--- config.mk ---
export PLATFORM = asap7
export DESIGN_NAME = dp_sequencer
export DESIGN_NICKNAME = d
export VERILOG_FILES = /design/src/rtl/dp_sequencer.sv
export SDC_FILE = /design/constraint.sdc
export NUM_CORES = 1
export LEC_CHECK = 0
export ABC_AREA = 1
export BUFFER_PORTS_ARGS = -buffer_cell BUFx4_ASAP7_75t_R
export CORE_MARGIN = 0.5
export CORE_UTILIZATION = 53
export CORNER = TC
export CTS_BUF_LIST = BUFx4_ASAP7_75t_R BUFx8_ASAP7_75t_R BUFx16f_ASAP7_75t_R
export DETAILED_ROUTE_END_ITERATION = 7
export GPL_ROUTABILITY_DRIVEN = 1
export PLACE_DENSITY = 0.94
export SLEW_MARGIN = 0
export SYNTH_ARGS = -nofsm -noshare
export SYNTH_HDL_FRONTEND = slang
export SYNTH_SLANG_ARGS = --single-unit
--- constraint.sdc ---
# times in ps, capacitances in fF
create_clock -name clk -period 505 [get_ports clk]
set_input_delay 50.5 -clock clk [delete_from_list [all_inputs] [get_ports clk]]
set_output_delay 50.5 -clock clk [all_outputs]
set_load 3 [all_outputs]
--- src/rtl/dp_sequencer.sv ---
// Multi-cycle sequencer for ARM data-processing instructions: captures an
// instruction, evaluates its condition field, and drives decode/control signals.
module dp_sequencer #(
    parameter int NV_EXECUTES = 0
) (
    input  logic        clk,
    input  logic        rst_n,
    input  logic        start,
    input  logic [31:0] ir,
    input  logic [3:0]  nzcv,
    output logic [3:0]  rn_addr,
    output logic [3:0]  rm_addr,
    output logic [3:0]  rs_addr,
    output logic [3:0]  rd_addr,
    output logic        imm_sel,
    output logic [31:0] imm_data,
    output logic        shift_reg_sel,
    output logic [7:0]  shift_imm,
    output logic [2:0]  SHIFT_OP,
    output logic [3:0]  ALU_OP,
    output logic        S,
    output logic        wr_en,
    output logic        busy,
    output logic        done,
    output logic        skipped,
    output logic [1:0]  dbg_state
);

    typedef enum logic [1:0] {
        IDLE   = 2'd0,
        DECODE = 2'd1,
        EXEC   = 2'd2,
        WB     = 2'd3
    } state_t;

    state_t      state, state_nxt;
    logic [31:0] ir_q;
    logic        skip_q;
    logic        cond_pass;
    logic        is_cmp;
    logic        unused_ir_bits;

    // Handshake: start is a valid strobe, and !busy acts as ready; a start
    // is taken only on an edge where the FSM sits in IDLE, otherwise dropped.
    logic accept;
    assign accept = (state == IDLE) && start;

    assign is_cmp         = (ir_q[24:23] == 2'b10);
    assign unused_ir_bits = ^ir_q[27:26];

    always_comb begin
        cond_pass = 1'b0;
        case (ir_q[31:28])
            4'h0: cond_pass = nzcv[2];
            4'h1: cond_pass = !nzcv[2];
            4'h2: cond_pass = nzcv[1];
            4'h3: cond_pass = !nzcv[1];
            4'h4: cond_pass = nzcv[3];
            4'h5: cond_pass = !nzcv[3];
            4'h6: cond_pass = nzcv[0];
            4'h7: cond_pass = !nzcv[0];
            4'h8: cond_pass = nzcv[1] && !nzcv[2];
            4'h9: cond_pass = !nzcv[1] || nzcv[2];
            4'hA: cond_pass = (nzcv[3] == nzcv[0]);
            4'hB: cond_pass = (nzcv[3] != nzcv[0]);
            4'hC: cond_pass = !nzcv[2] && (nzcv[3] == nzcv[0]);
            4'hD: cond_pass = nzcv[2] || (nzcv[3] != nzcv[0]);
            4'hE: cond_pass = 1'b1;
            default: cond_pass = (NV_EXECUTES != 0);
        endcase
    end

    always_ff @(posedge clk or negedge rst_n) begin
        if (!rst_n) begin
            state <= IDLE;
        end else begin
            state <= state_nxt;
        end
    end

    always_ff @(posedge clk or negedge rst_n) begin
        if (!rst_n) begin
            ir_q   <= 32'd0;
            skip_q <= 1'b0;
        end else if (accept) begin
            ir_q   <= ir;
            skip_q <= 1'b0;
        end else if (state == DECODE) begin
            skip_q <= !cond_pass;
        end
    end

    always_comb begin
        state_nxt = state;
        case (state)
            IDLE:    if (start) state_nxt = DECODE;
            DECODE:  state_nxt = cond_pass ? EXEC : WB;
            EXEC:    state_nxt = WB;
            WB:      state_nxt = IDLE;
            default: state_nxt = IDLE;
        endcase
    end

    // Decode outputs are driven only while busy so IDLE presents all zeros.
    always_comb begin
        rn_addr       = 4'd0;
        rm_addr       = 4'd0;
        rs_addr       = 4'd0;
        rd_addr       = 4'd0;
        imm_sel       = 1'b0;
        imm_data      = 32'd0;
        shift_reg_sel = 1'b0;
        shift_imm     = 8'd0;
        SHIFT_OP      = 3'b000;
        ALU_OP        = 4'd0;
        S             = 1'b0;
        wr_en         = 1'b0;
        busy          = (state != IDLE);
        done          = (state == WB);
        skipped       = (state == WB) && skip_q;
        dbg_state     = state;
        if (state != IDLE) begin
            rn_addr = ir_q[19:16];
            rd_addr = ir_q[15:12];
            rs_addr = ir_q[11:8];
            rm_addr = ir_q[3:0];
            ALU_OP  = ir_q[24:21];
            if (ir_q[25]) begin
                imm_sel   = 1'b1;
                imm_data  = {24'd0, ir_q[7:0]};
                shift_imm = {3'b000, ir_q[11:8], 1'b0};
                SHIFT_OP  = 3'b110;
            end else if (!ir_q[4]) begin
                SHIFT_OP  = {ir_q[6:5], 1'b0};
                shift_imm = {3'b000, ir_q[11:7]};
            end else begin
                SHIFT_OP      = {ir_q[6:5], 1'b1};
                shift_reg_sel = 1'b1;
            end
        end
        if ((state == WB) && !skip_q) begin
            S     = ir_q[20] || is_cmp;
            wr_en = !is_cmp;
        end
    end

endmodule
--- asap7_excerpts/config.mk ---
# Excerpt of asap7/config.mk
# The design's config.mk overrides what is set with ?=.
export DONT_USE_CELLS          = *x1p*_ASAP7* *xp*_ASAP7*
export DONT_USE_CELLS          += SDF* ICG*
export MIN_ROUTING_LAYER       ?= M2
export MIN_CLK_ROUTING_LAYER   ?= M4
export MAX_ROUTING_LAYER       ?= M7
--- asap7_excerpts/tech.lef ---
# Excerpt of asap7/lef/asap7_tech_1x_201209.lef
LAYER M1
  TYPE ROUTING ;
  DIRECTION VERTICAL ;
  PITCH 0.036 ;
  WIDTH 0.018 ;
END M1
LAYER M2
  TYPE ROUTING ;
  DIRECTION HORIZONTAL ;
  WIDTH 0.018 ;
  PITCH 0.045 0.036 ;
END M2
LAYER M3
  TYPE ROUTING ;
  DIRECTION VERTICAL ;
  PITCH 0.036 ;
  WIDTH 0.018 ;
END M3
LAYER M4
  TYPE ROUTING ;
  DIRECTION HORIZONTAL ;
  PITCH 0.048 ;
  WIDTH 0.024 ;
END M4
LAYER M5
  TYPE ROUTING ;
  DIRECTION VERTICAL ;
  PITCH 0.048 ;
  WIDTH 0.024 ;
END M5
LAYER M6
  TYPE ROUTING ;
  DIRECTION HORIZONTAL ;
  PITCH 0.064 ;
  WIDTH 0.032 ;
END M6
LAYER M7
  TYPE ROUTING ;
  DIRECTION VERTICAL ;
  PITCH 0.064 ;
  WIDTH 0.032 ;
  TYPE ROUTING ;
  DIRECTION VERTICAL ;
END M7
# Excerpt of asap7/lef/asap7sc7p5t_28_R_1x_220121a.lef
SITE asap7sc7p5t
  CLASS CORE ;
  SIZE 0.054 BY 0.270 ;
END asap7sc7p5t
--- asap7_excerpts/setRC.tcl ---
# Excerpt of asap7/setRC.tcl
# kohm/um and fF/um, for estimates until the routed wires are extracted.
set_layer_rc -layer M2 -resistance 4.62311E-02 -capacitance 1.84542E-01
set_layer_rc -layer M3 -resistance 3.63251E-02 -capacitance 1.53955E-01
set_layer_rc -layer M4 -resistance 2.03083E-02 -capacitance 1.89434E-01
set_layer_rc -layer M5 -resistance 1.93005E-02 -capacitance 1.71593E-01
set_layer_rc -layer M6 -resistance 1.18619E-02 -capacitance 1.76146E-01
set_layer_rc -layer M7 -resistance 1.25311E-02 -capacitance 1.47030E-01
set_wire_rc -signal -resistance 3.23151E-02 -capacitance 1.73323E-01
set_wire_rc -clock -resistance 5.13971E-02 -capacitance 1.44549E-01
--- asap7_excerpts/cells.lib ---
/* An excerpt, not the whole library; the values are those that the flow read. Cells: for some kinds
   of gate, the type with the most total area after synthesis (run 1). It also covers part of the
   worst setup path after synthesis (run 1). Some of that path's arcs have their delay table, in
   full. Units and nominal conditions, the same in each file, are given once. Other cells,
   attributes and tables are omitted. */
/* asap7/lib/NLDM/asap7sc7p5t_AO_RVT_TT_nldm_211120.lib.gz */
library (asap7sc7p5t_AO_RVT_TT_nldm_211120) {
  delay_model : table_lookup;
  capacitive_load_unit (1,ff);
  leakage_power_unit : "1pW";
  time_unit : "1ps";
  voltage_unit : "1V";
  input_threshold_pct_fall : 50;
  input_threshold_pct_rise : 50;
  nom_temperature : 25;
  nom_voltage : 0.7;
  output_threshold_pct_fall : 50;
  output_threshold_pct_rise : 50;
  slew_lower_threshold_pct_fall : 10;
  slew_lower_threshold_pct_rise : 10;
  slew_upper_threshold_pct_fall : 90;
  slew_upper_threshold_pct_rise : 90;
  operating_conditions (PVT_0P7V_25C) {
    process : 1;
    temperature : 25;
    voltage : 0.7;
  }
  cell (AO21x2_ASAP7_75t_R) {
    area : 0.10206;
    leakage_power () {
      value : 173.034;
    }
    pin (Y) {
      direction : output;
      function : "(A1 * A2) + (B)";
    }
    pin (A1) {
      direction : input;
      capacitance : 0.556339;
    }
    pin (A2) {
      direction : input;
      capacitance : 0.5718;
    }
    pin (B) {
      direction : input;
      capacitance : 0.572446;
    }
  }
}
/* asap7/lib/NLDM/asap7sc7p5t_INVBUF_RVT_TT_nldm_220122.lib.gz */
library (asap7sc7p5t_INVBUF_RVT_TT_nldm_211120) {
  lu_table_template (delay_template_7x7_x1) {
    variable_1 : input_net_transition;
    variable_2 : total_output_net_capacitance;
  }
  cell (BUFx6f_ASAP7_75t_R) {
    area : 0.1458;
    pin (Y) {
      direction : output;
      function : "A";
      timing () {
        related_pin : "A";
        timing_sense : positive_unate;
        timing_type : combinational;
        cell_fall (delay_template_7x7_x1) {
          index_1 ("5, 10, 20, 40, 80, 160, 320");
          index_2 ("2.88, 5.76, 11.52, 23.04, 46.08, 92.16, 184.32");
          values ( \
            "15.8558, 18.1043, 21.8641, 28.5753, 41.4033, 66.7055, 117.228", \
            "17.6858, 19.9362, 23.7036, 30.4251, 43.2495, 68.5685, 119.083", \
            "21.2604, 23.4789, 27.2467, 33.9522, 46.7578, 72.028, 122.543", \
            "27.2737, 29.6023, 33.501, 40.2615, 53.0502, 78.4474, 128.971", \
            "35.5785, 38.1133, 42.1747, 49.1103, 61.9839, 87.2891, 137.748", \
            "46.8189, 49.6562, 54.0969, 61.3466, 74.2953, 99.6163, 150.213", \
            "62.2754, 65.5446, 70.569, 78.3292, 91.6669, 116.761, 167" \
          );
        }
      }
    }
    pin (A) {
      direction : input;
      capacitance : 1.20287;
    }
  }
}
/* asap7/lib/NLDM/asap7sc7p5t_SEQ_RVT_TT_nldm_220123.lib */
library (asap7sc7p5t_SEQ_RVT_TT_nldm_220123) {
  cell (DFFASRHQNx1_ASAP7_75t_R) {
    area : 0.37908;
    leakage_power () {
      value : 288.555;
    }
    pin (QN) {
      direction : output;
      function : "IQN";
    }
    pin (CLK) {
      direction : input;
      capacitance : 0.462899;
    }
    pin (D) {
      direction : input;
      capacitance : 0.561679;
    }
    pin (RESETN) {
      direction : input;
      capacitance : 0.73979;
    }
    pin (SETN) {
      direction : input;
      capacitance : 1.07945;
    }
    ff (IQN,IQNN) {
      clear : "!SETN";
      clocked_on : "CLK";
      next_state : "!D";
      preset : "!RESETN";
    }
  }
}
/* asap7/lib/NLDM/asap7sc7p5t_SIMPLE_RVT_TT_nldm_211120.lib.gz */
library (asap7sc7p5t_SIMPLE_RVT_TT_nldm_211120) {
  lu_table_template (delay_template_7x7_x1) {
    variable_1 : input_net_transition;
    variable_2 : total_output_net_capacitance;
  }
  cell (AND4x1_ASAP7_75t_R) {
    area : 0.10206;
    pin (Y) {
      direction : output;
      function : "(A * B * C * D)";
      timing () {
        related_pin : "A";
        timing_sense : positive_unate;
        timing_type : combinational;
        cell_rise (delay_template_7x7_x1) {
          index_1 ("5, 10, 20, 40, 80, 160, 320");
          index_2 ("0.72, 1.44, 2.88, 5.76, 11.52, 23.04, 46.08");
          values ( \
            "26.4162, 30.5538, 37.5555, 49.8117, 72.9478, 118.481, 209.32", \
            "27.5484, 31.7214, 38.6715, 50.9295, 74.0567, 119.622, 210.427", \
            "30.1695, 34.3027, 41.2806, 53.5437, 76.6847, 122.23, 213.064", \
            "35.3455, 39.5415, 46.5247, 58.8428, 82.0134, 127.564, 218.403", \
            "42.5399, 46.7576, 53.8977, 66.5194, 89.9489, 135.52, 226.378", \
            "53.2209, 57.5079, 64.6794, 77.1649, 100.572, 146.763, 237.737", \
            "67.9885, 72.8673, 80.2046, 92.7084, 116.077, 162.231, 253.796" \
          );
        }
      }
    }
    pin (A) {
      direction : input;
      capacitance : 0.59462;
    }
    pin (B) {
      direction : input;
      capacitance : 0.552521;
    }
    pin (C) {
      direction : input;
      capacitance : 0.549304;
    }
    pin (D) {
      direction : input;
      capacitance : 0.567779;
    }
  }
  cell (NOR2x1_ASAP7_75t_R) {
    area : 0.08748;
    leakage_power () {
      value : 82.0628;
    }
    pin (Y) {
      direction : output;
      function : "(!A * !B)";
    }
    pin (A) {
      direction : input;
      capacitance : 1.00136;
    }
    pin (B) {
      direction : input;
      capacitance : 1.01718;
    }
  }
}
Yosys cells after proc, flatten, opt, wreduce, memory -nomap -nowiden
Index checks and enable logic that the tools add are counted.
- bits in registers: 35
- logic and storage cells: 69
- equality and inequality tests: 21
- multiplexer cells: 26
- reduce and logical (&&, ||, !) cells: 19
- operator list (cell ; count):
    $eq 4x4->1 const B ; 7
    $mux 4 ; 5
    $eq 4x3->1 const B ; 4
    $mux 8 ; 2
    $mux 5 ; 3
    $pmux 1 s15 ; 1
    $mux 1 ; 11
    $eq 4x2->1 const B ; 2
    $pmux 2 s4 ; 1
    $logic_not 1->1 ; 7
    $eq 2x2->1 const B ; 3
    $mux 3 ; 2
    $logic_and 1x1->1 ; 5
    $eq 4x1->1 const B ; 1
    $logic_not 4->1 ; 1
    $reduce_bool 2->1 ; 2
    $logic_or 1x1->1 ; 3
    $eq 2x1->1 const B ; 1
    $logic_not 2->1 ; 1
    $mux 2 ; 1
    $ne 2x2->1 const B ; 1
    $eq 1x1->1 ; 1
    $ne 1x1->1 ; 1

Longest topological paths before layout
Gate-level depths: netlist (run 1).
- word-level depth: 6
- depth in mapped cells: 7

Worst setup path before layout (run 1)
No wires, ideal clock.
- path type: reg2out
- from: reg state[1], in the netlist dbg_state[1]
- to: out shift_imm[0]
- arrival time: 191.0 ps
- path slack: 263.5 ps
- cell stages (with the launch flop): 5
- cell sequence: DFFASRHQNx1 -> AND2x4 -> BUFx6f -> INVx2 -> AND4x1
- word-level cells in the longest chain between the ends: 2
- ends and longest elaborated chain (element ; RTL line ; text):
    start: declaration ; 36 ; state_t state, state_nxt;
    start signal: assignment ; 77 ; state <= state_nxt;
    $reduce_bool 2->1 ; - ;
    net busy ; 23 ; output logic busy,
    $mux 5 ; 122 ; if (state != IDLE) begin
    end: declaration ; 18 ; output logic [7:0] shift_imm,
The timed path passes the listed nets, and every way through them passes these cells.

Final worst setup path (run 1)
- from: reg state[0], in the netlist dbg_state[0]
- to: out SHIFT_OP[2]
- word-level cells in the longest chain between the ends: 2
- ends and longest elaborated chain (element ; RTL line ; text):
    $reduce_bool 2->1 ; 122 ;
    $mux 3 ; 122 ;
    end: declaration ; 19 ; output logic [2:0] SHIFT_OP,
No other way between the ends.

Use of the excerpt's cells after synthesis (run 1)
- cells by type (cell type ; count ; area of all instances (um^2)):
    DFFASRHQNx1 ; 33 ; 12.510
    NOR2x1 ; 59 ; 5.161
    AO21x2 ; 30 ; 3.062
    BUFx6f ; 3 ; 0.437
    AND4x1 ; 1 ; 0.102
    other types (21) ; 115 ; 10.279
    all cells ; 241 ; 31.551

Slew, load and delay along the worst setup path after synthesis (run 1)
No wires, ideal clock.
- path type: reg2out
- launch clock arrival: 0.0 ps
- arc by arc (cell type ; arc ; transitions ; input transition (ps) ; load (fF) ; arc delay (ps)):
    DFFASRHQNx1 ; CLK to QN ; rise to fall ; 0.0 ; 4.13 ; 71.3
    AND2x4 ; A to Y ; fall to fall ; 46.1 ; 5.26 ; 35.5
    BUFx6f ; A to Y ; fall to fall ; 14.6 ; 9.93 ; 24.3
    INVx2 ; A to Y ; fall to rise ; 16.0 ; 4.73 ; 17.1
    AND4x1 ; A to Y ; rise to rise ; 23.7 ; 3.00 ; 42.8
- arrival time: 191.0 ps
- required time: 454.5 ps
- path slack: 263.5 ps

==> flow_summary_export.csv, run 1 <==
group,metric,value,unit
power,intPower,0.345,mW
critical_path,startpoint_type,"flop",
floorplan,core_area,58.0,sq um
critical_path,worst_ep_arrival_time,301,ps
synth,ys_seq_area_share,39.6,%
synth,ys_seq_elements,33,
power,p_seq_share,29.8,%
cts,numCtsBuffers,5,
sta,slew_violations,0,
critical_path,end_kind,"output pin",
cts,clockBufferDepth,2,
route,ant_nets,0,
placed_design,place.gp.congestion,0.511,
global_route,grt_util_m4,4.14,%
status,run_status,"finished, final reports clean",
global_route,grtUsagem3,17.7,%
floorplan,io_pins,111,
critical_path,path_delay_family,"simple AND/OR/NAND/NOR gates",
route,vias_per_cell,5.49,
floorplan,dieArea,76.0,sq um
layout,fin_nets,386,
critical_path,crit_chain,"AND2x4 -> NOR2x1 -> AO21x1 -> BUFx4",
cts,cts_hold_buf,0,
placed_design,port-buffer-count,81,
power,power_frac_clock,7.9,%
synth,synth_cell_types,26,
synth,synth_area,31.6,sq um
cts,postCtsSetupRepairBufs,0,
sta,setup_violations,0,
route,wl,539,microns
power,power.density,14700,nW/um^2
critical_path,ff2ff_path_depth,4,
placed_design,hpwl,432,microns
power,vdd_drop_max,2520,uV
critical_path,critPathBufInv,1,
global_route,grt_pass1_wl,934,microns
global_route,grt_usage,9.29,%
cts,cts_tree,"done",
power,leakage,29.5,nW
sta,layout_setup_ws,153,ps
sta,fin_crit,352,ps
critical_path,crit_type,"reg2out",
floorplan,die_w,8.72,microns
placed_design,pre_cts_slack,212,ps
job,drv_cap,0,
power,pwr-share-comb,62.3,%
power,p_sw_share,42.5,%
layout,drive_gt1_share,41.7,%
min_path,hp-class,"in2async",
sta,rsz0062_at_grt,"false",
cts,cts.repair.resized,0,
layout,syn2layout_area_growth,29.7,%
floorplan,rows,28,
sta,finalHoldViolCount,0,
floorplan,dieHeight,8.72,microns
sta,worst_pin_slew,184,ps
cts,clk_latency,54,ps
synth,yosysWarnings,1,
critical_path,cp.depth,4,
power,p_sw,0.255,mW
route,dr.pass1.iters,3,
global_route,grt-busiest-layer,"M2",
critical_path,max_stage_delay,89,ps
critical_path,slowest_stage,"DFFASRHQNx1",
cts,cts_sinks,33,
global_route,first_global_vias,2141,
sta,finalClockSkew,2.65,ps
cts,clk_pin_slew,20,ps
route,drc,0,
route,wl_per_cell,1.33,microns
floorplan,start_util,54.4,%
sta,fmax,2840,MHz
global_route,grt.m2_usage,20.3,%
cts,cts_root_buffer,"BUFx4",
layout,antenna_cells,0,
critical_path,critPathRequiredTime,455,ps
sta,relSlewSlack,42.5,%
critical_path,crit_fanout,23,
global_route,grt_overflow,0,
cts,htree_levels,2,
route,vias,2219,
global_route,grt_max_degree,62,
synth,synth_cells,241,
route,drtIter0Drc,36,
sta,post-route-period-util,69.6,%
synth,avgSynthCellArea,0.131,sq um
sta,fin_tns_setup,0,ps
==> state kept, by name, indices dropped and copies added, names as in the netlist <==
| name | cells |
|---|---|
| dbg_state | 2 |
| ir_q | 30 |
| skip_q | 1 |
==> path summary, 6_finish.rpt <==
check	start	to	slack, ps
worst max-delay path	dbg_state[0]	SHIFT_OP[2]	153
worst min-delay path	rst_n	ir_q[5]	6
worst max register to register	dbg_state[0]	ir_q[21]	217
worst min register to register	skip_q	skip_q	74
max in group asynchronous	rst_n	ir_q[16]	473
min in group clk	ir[10]	ir_q[10]	25
==> through the flow <==
stage	utilization, %	instances	hold WS, ps	power, mW	instance area, sq um
finish	70.6	404	6.32	0.601	40.9
global route	70.6	404	5.97	0.624	40.9
CTS	70.6	404	7.45	0.603	40.9
detailed placement	69.3	396	68.7	0.556	40.2
global placement	69.3	396	68.5	0.551	40.2
floorplan	-	299	29.3	0.466	34.1
==> cell families (layout without fill, tap and decap cells) <==
family	count (synthesis)	count (layout)	synth area share, %
flops	33	33	39.6
other cells	2	60	0.277
buf+inv	58	107	14.7
simple gates	96	96	27.3
xor+xnor	3	3	1.52
compound gates	49	49	16.5
==> worst reg2reg max path: stages, from the launching register on <==
cell	delay, ps
DFFASRHQNx1	89
AND3x1	36
BUFx3	84
NOR2x1	43
AO21x2	31
==> cell usage after synthesis <==
library cell	instances	share of area [%]
BUFx3	7	1.9
OAI21x1	10	3.7
INVx2	2	0.37
OR3x1	2	0.55
AND3x1	3	0.83
AO21x2	30	9.7
NOR2x1	59	16
AND2x4	1	0.46
BUFx2	28	6.5
AND4x1	1	0.32
NAND2x1	12	3.3
XNOR2x2	1	0.51
AOI211x1	1	0.55
AO21x1	3	0.83
DFFASRHQNx1	33	40
BUFx12f	3	2.5
OA21x2	2	0.65
TIEHIx1	1	0.14
NAND3x1	1	0.51
XOR2x2	2	1.0
AOI21x1	3	1.1
AND2x2	16	4.4
BUFx6f	3	1.4
NOR2x2	1	0.46
TIELOx1	1	0.14
INVx1	15	2.1
==> power by group through the flow <==
stage          clock network [mW]  registers, mW  logic (mW)
2_1_floorplan                   0          0.166       0.299
3_3_place_gp                    0          0.181       0.371
3_5_place_dp                    0          0.181       0.375
4_1_cts                    0.0480          0.179       0.376
5_1_grt                    0.0505          0.183       0.391
6_report                   0.0474          0.179       0.374
==> layer usage <==
metal,wire length (microns),vias to the layer above
M1,-,872
M2,194,1140
M3,248,156
M4,61,51
M5,35,0
M6,0,0
M7,0,-
==> placed cells by master, fill, tap and decap left out <==
cell         instances
XOR2x2               2
XNOR2x2              1
AOI21x1              3
AND4x1               1
NOR2x2               1
AO21x1               3
DFFASRHQNx1         33
TIELOx1             27
NOR2x1              59
AND2x4               1
OAI21x1             10
OA21x2               2
AO21x2              30
BUFx4               87
BUFx3                1
NAND2x1             12
AND3x1               3
INVx2                4
AND2x2              16
TIEHIx1             33
NAND3x1              1
INVx1               15
OR3x1                2
AOI211x1             1
==> final cells by class <==
cell class | instances | area (sq um)
timing repair buffer | 82 | 8.35
tie | 60 | 2.62
clock buffer | 6 | 0.612
sequential | 33 | 12.5
fill | 330 | 17.0
multi-input combinational | 148 | 14.3
clock inverter | 2 | 0.117
inverter | 17 | 0.773
tap | 56 | 1.63
No activity file was read; power rests on OpenSTA's default activity.
==> run 2, diff against run 1 <==
- ABC_AREA: 1 -> 0
- CORE_UTILIZATION: 53 -> 43
- PLACE_DENSITY: 0.94 -> 0.84
- clock period: 505 -> 322 ps (I/O delays scaled with it)
==> flow_summary_export.csv, run 2 <==
group,metric,value,unit
sta,rsz0062_at_grt,"false",
critical_path,crit_start,"ir_q[25]",
layout,final_cell_mix,"BUFx4, NOR2x1, AO21x1, DFFASRHQNx1, TIEHIx1",
synth,synth_area,28.7,sq um
critical_path,ff2ff_path_depth,5,
floorplan,core_area,65.6,sq um
placed_design,hpwl,406,microns
route,drc,0,
sta,finalHoldViolCount,0,
route,wl,517,microns
min_path,hp-class,"in2async",
synth,yosys.area.top_type,"DFFASRHQNx1",
layout,utilization,60.0,%
route,wl_per_cell,1.33,microns
sta,relSlewSlack,58.9,%
placed_design,port-buffer-count,81,
layout,regMostFlops,"ir_q",
critical_path,r2r_end,"ir_q[28]",
global_route,grt_overflow,0,
placed_design,dp.cells,381,
global_route,grt_usage,7.86,%
layout,syn2layout_area_growth,36.9,%
cts,cts_root_buffer,"BUFx4",
synth,synth_ff_type,"DFFASRHQNx1",
layout,stdcell_area,39.3,sq um
floorplan,die_w,9.18,microns
layout,drive_gt1_share,33.1,%
critical_path,end_kind,"output pin",
power,leakage,27.5,nW
layout,fin_cells,389,
sta,fmax,3430,MHz
critical_path,r2r-start,"dbg_state[1]",
floorplan,rows,30,
floorplan,dieArea,84.2,sq um
critical_path,critPathRequiredTime,290,ps
sta,finalClockSkew,2.66,ps
route,vias_per_cell,5.32,
layout,final_common_cell,"BUFx4",
route,wirelength_m2,180,microns
synth,yosysWarnings,1,
sta,fin_tns_setup,0,ps
placed_design,place.gp.congestion,0.510,
synth,synthArstFlopShare,100,%
route,dr_wl_m3,248,microns
route,m4_length,48,microns
sta,fin_crit,292,ps
synth,synth.most_common_cell,"NOR2x1",
critical_path,worst_ep_arrival_time,259,ps
critical_path,crit_type,"reg2out",
critical_path,crit_fanout,9,
status,run_status,"finished, final reports clean",
synth,ys_seq_area_share,43.5,%
power,power.density,23400,nW/um^2
route,ant_nets,0,
global_route,grt_max_degree,62,
layout,fin_nets,368,
synth,ys_seq_elements,33,
route,dr.pass1.iters,2,
critical_path,reg2reg_slack,77,ps
power,power,0.919,mW
job,drv_cap,0,
sta,slew_violations,0,
layout,antenna_cells,0,
sta,post-route-period-util,90.6,%
synth,synth_cells,220,
synth,synth_common_cells,"NOR2x1, BUFx2, AO21x1, DFFASRHQNx1, INVx1",
cts,clockBufferDepth,2,
synth,synth_top_area_share,43.5,%
floorplan,io_pins,111,
placed_design,post_dp_cell_area,38.5,sq um
cts,cts_sinks,33,
route,vias,2068,
synth,synth_area_leaders,"DFFASRHQNx1, NOR2x1, AO21x1",
cts,numCtsBuffers,5,
floorplan,dieHeight,9.18,microns
route,drtIter0Drc,25,
layout,largest_reg_flops,30,
cts,clk_pin_slew,20,ps
sta,setup_violations,0,
cts,htree_levels,2,
cts,cts_tree,"done",
synth,synth_cell_types,26,
global_route,first_global_vias,2080,
synth,avgSynthCellArea,0.131,sq um
global_route,grt_pass1_wl,876,microns
sta,worst_pin_slew,131,ps
power,vdd_drop_max,4430,uV
critical_path,startpoint_type,"flop",
floorplan,start_util,43.8,%
cts,clk_latency,53,ps
## run 2: changes by cell type after synthesis, moves of 5 or more
cell,before,now
AO21x2,30,0
AO21x1,3,34
NOR2x1,59,64
AND2x2,16,7
BUFx3,7,2
BUFx2,28,37
NAND2x1,12,2
OAI21x1,10,1
## run 2: cells by family after synthesis
group	Yosys count	share of synthesized area [%]
buffers and inverters	53	12.9
DFF	33	43.5
other	2	0.304
and+or+nand+nor	84	25.7
xor gates and xnor gates	5	2.84
AOI/OAI and AO/OA	43	14.7
## run 2: worst max-delay path by stage
stage	to	slack, ps	cells past startpoint
floorplan	SHIFT_OP[0]	79	5
global placement	rd_addr[0]	90	4
detailed placement	skip_q	89	5
CTS	rs_addr[1]	29	4
global route	imm_data[0]	20	3
finish	imm_data[3]	30	3
## run 2: repair_timing
item                                   4_1_cts  5_1_grt
setup buffers                                0        0
endpoints found under the hold margin       33        0
hold buffers                                 1        0
gates resized for setup                      0        0
## run 2: layout make-up
class / instances / area (sq um)
Fill cell: 367 / 26.3
Sequential cell: 33 / 12.5
Multi-Input combinational cell: 132 / 12.4
Timing Repair Buffer: 86 / 8.75
Tie cell: 60 / 2.62
Tap cell: 60 / 1.75
Clock buffer: 7 / 0.787
Inverter: 11 / 0.481
## run 2: worst max-delay path: stages, from the launching register on
cell and delay, ps:
DFFASRHQNx1 86, AO21x1 63, NOR2x1 20, BUFx4 33
## run 2: layer usage
layer  up-vias  GRT usage [%]  share of wire (%)
M5           0           4.30                7.5
M3         141           15.2                 48
M1         822              -                  -
M6           0              0                  0
M7           -              0                  0
M2        1037           15.6                 35
M4          68           3.50                9.3
## run 2: metrics by stage
stage          hold WS (ps)  setup slack [ps]
5_1_grt                2.02              19.6
6_report               3.52              30.3
3_3_place_gp           50.5              90.5
2_1_floorplan          11.0              78.5
3_5_place_dp           51.0              88.8
4_1_cts                4.42              29.3
## run 2: report_power, final
| part | total, mW | internal (mW) | leakage (nW) | switching, mW |
|---|---|---|---|---|
| Sequential | 0.280 | 0.208 | 5.66 | 0.0722 |
| Combinational | 0.558 | 0.286 | 20.9 | 0.272 |
| Clock | 0.0815 | 0.0438 | 0.955 | 0.0376 |
| Total | 0.919 | 0.537 | 27.5 | 0.382 |
==> run 3, diff against run 2 <==
- CORE_UTILIZATION: 43 -> 44
- CTS_BUF_LIST: BUFx4_ASAP7_75t_R BUFx8_ASAP7_75t_R BUFx16f_ASAP7_75t_R -> BUFx8_ASAP7_75t_R
- PLACE_DENSITY: 0.84 -> 0.85
==> flow_summary_export.csv, run 3 (synthesized netlist as in run 2, its figures left out) <==
group,metric,value,unit
status,run_status,"finished, final reports clean",
layout,syn2layout_area_growth,38.9,%
power,leakage,28.7,nW
cts,clk_latency,46,ps
route,vias_per_cell,5.34,
layout,multi_input_area,12.5,sq um
layout,final_common_cell,"BUFx4",
critical_path,critPathBufInv,2,
cts,cts_root_buffer,"BUFx8",
cts,htree_levels,2,
route,wl,527,microns
global_route,grt-busiest-layer,"M3",
sta,layout_setup_ws,18.8,ps
route,ant_nets,0,
global_route,grt_usage,8.34,%
floorplan,io_pins,111,
sta,worst_pin_slew,118,ps
placed_design,place.gp.congestion,0.508,
global_route,first_global_vias,2053,
layout,final_cell_mix,"BUFx4, NOR2x1, AO21x1, DFFASRHQNx1, TIEHIx1",
critical_path,end_kind,"output pin",
floorplan,core_area,62.6,sq um
cts,numCtsBuffers,5,
cts,cts_tree,"done",
critical_path,crit_type,"reg2out",
global_route,grtUsagem3,17.2,%
layout,drive_gt1_share,33.2,%
route,wl_per_cell,1.35,microns
global_route,grt_pass1_wl,847,microns
critical_path,max_stage_delay,86,ps
sta,finalHoldViolCount,0,
critical_path,startpoint_type,"flop",
route,dr.pass1.iters,2,
sta,fmax,3300,MHz
cts,postCtsSetupRepairBufs,0,
power,vdd_drop_max,5420,uV
sta,finalClockSkew,2.01,ps
layout,largest_reg_flops,30,
floorplan,dieArea,82.5,sq um
sta,setup_violations,0,
critical_path,path_delay_family,"flip-flops",
floorplan,dieHeight,9.08,microns
sta,slew_violations,0,
global_route,grt_overflow,0,
sta,relSlewSlack,63.2,%
critical_path,crit_chain,"AND2x4 -> BUFx3 -> AOI21x1 -> BUFx4",
global_route,grt_util_m4,3.79,%
cts,clk_pin_slew,15,ps
sta,rsz0062_at_grt,"false",
route,drc,0,
floorplan,rows,29,
global_route,grt.m2_usage,16.6,%
critical_path,worst_ep_arrival_time,271,ps
global_route,grt_max_degree,34,
route,vias,2076,
min_path,hp-class,"in2async",
sta,fin_tns_setup,0,ps
sta,fin_crit,303,ps
cts,clockBufferDepth,2,
critical_path,critPathRequiredTime,290,ps
layout,antenna_cells,0,
floorplan,die_w,9.08,microns
layout,fin_nets,369,
layout,regMostFlops,"ir_q",
layout,final-seq-area,12.5,sq um
critical_path,crit_fanout,14,
cts,cts_sinks,33,
placed_design,hpwl,427,microns
critical_path,slowest_stage,"DFFASRHQNx1",
layout,fillers,353,
route,drtIter0Drc,23,
placed_design,pre_cts_slack,57.8,ps
floorplan,start_util,45.9,%
placed_design,port-buffer-count,81,
sta,post-route-period-util,94.1,%
power,power.density,23900,nW/um^2
job,drv_cap,0,
==> run 3: per-layer routing <==
metal,vias up,wire length [microns],part of all wire [%]
M5,0,37,7.0
M6,0,0,0
M7,-,0,0
M3,154,247,47
M1,825,-,-
M4,54,60,11
M2,1043,181,34
==> run 3: layout make-up <==
cell class                      count  share of cell area (%)
Tap cell                           58                    4.24
Clock inverter                      2                   0.292
Inverter                           11                    1.21
Multi-Input combinational cell    132                    31.3
Tie cell                           60                    6.57
Timing Repair Buffer               87                    22.4
Clock buffer                        6                    2.63
Sequential cell                    33                    31.3
==> run 3: what timing repair did <==
item                                    4_1_cts  5_1_grt
hold endpoints to repair                      3        0
endpoints found under the setup margin        0       11
gates resized for setup                       0        1
hold buffers                                  1        0
==> run 3: path summary, 6_finish.rpt <==
path                         startpoint          end  slack, ps  depth (start not counted)
min in group clk                 ir[24]     ir_q[24]         13                          2
max in group asynchronous         rst_n     ir_q[15]        283                          2
setup reg to reg           dbg_state[0]     ir_q[15]         58                          4
hold reg to reg                ir_q[24]     ir_q[24]         77                          2
hold / removal                    rst_n      ir_q[5]         12                          2
setup / recovery           dbg_state[0]  SHIFT_OP[2]         19                          4
==> run 3: per-stage QoR <==
stage	total power, mW	util, %	area (sq um)	hold slack [ps]	instances
2_1_floorplan	0.674	-	31.3	11.0	278
3_5_place_dp	0.848	61.7	38.6	50.7	380
5_1_grt	0.987	63.8	39.9	11.5	389
6_report	0.952	63.8	39.9	12.0	389
4_1_cts	0.956	63.7	39.9	13.0	389
3_3_place_gp	0.841	61.7	38.6	50.2	380
==> run 3: worst reg2reg max path, delay by kind of cell (launching register included) <==
kind / cells / stage delay (ps)
flops: 1 / 85
compound gates: 1 / 23
buf+inv: 1 / 50
simple gates: 2 / 101
==> run 3: power breakdown <==
group | internal, mW | switching [mW]
sequential | 0.208 | 0.0778
combinational | 0.289 | 0.269
clock | 0.0648 | 0.0428
total | 0.562 | 0.390
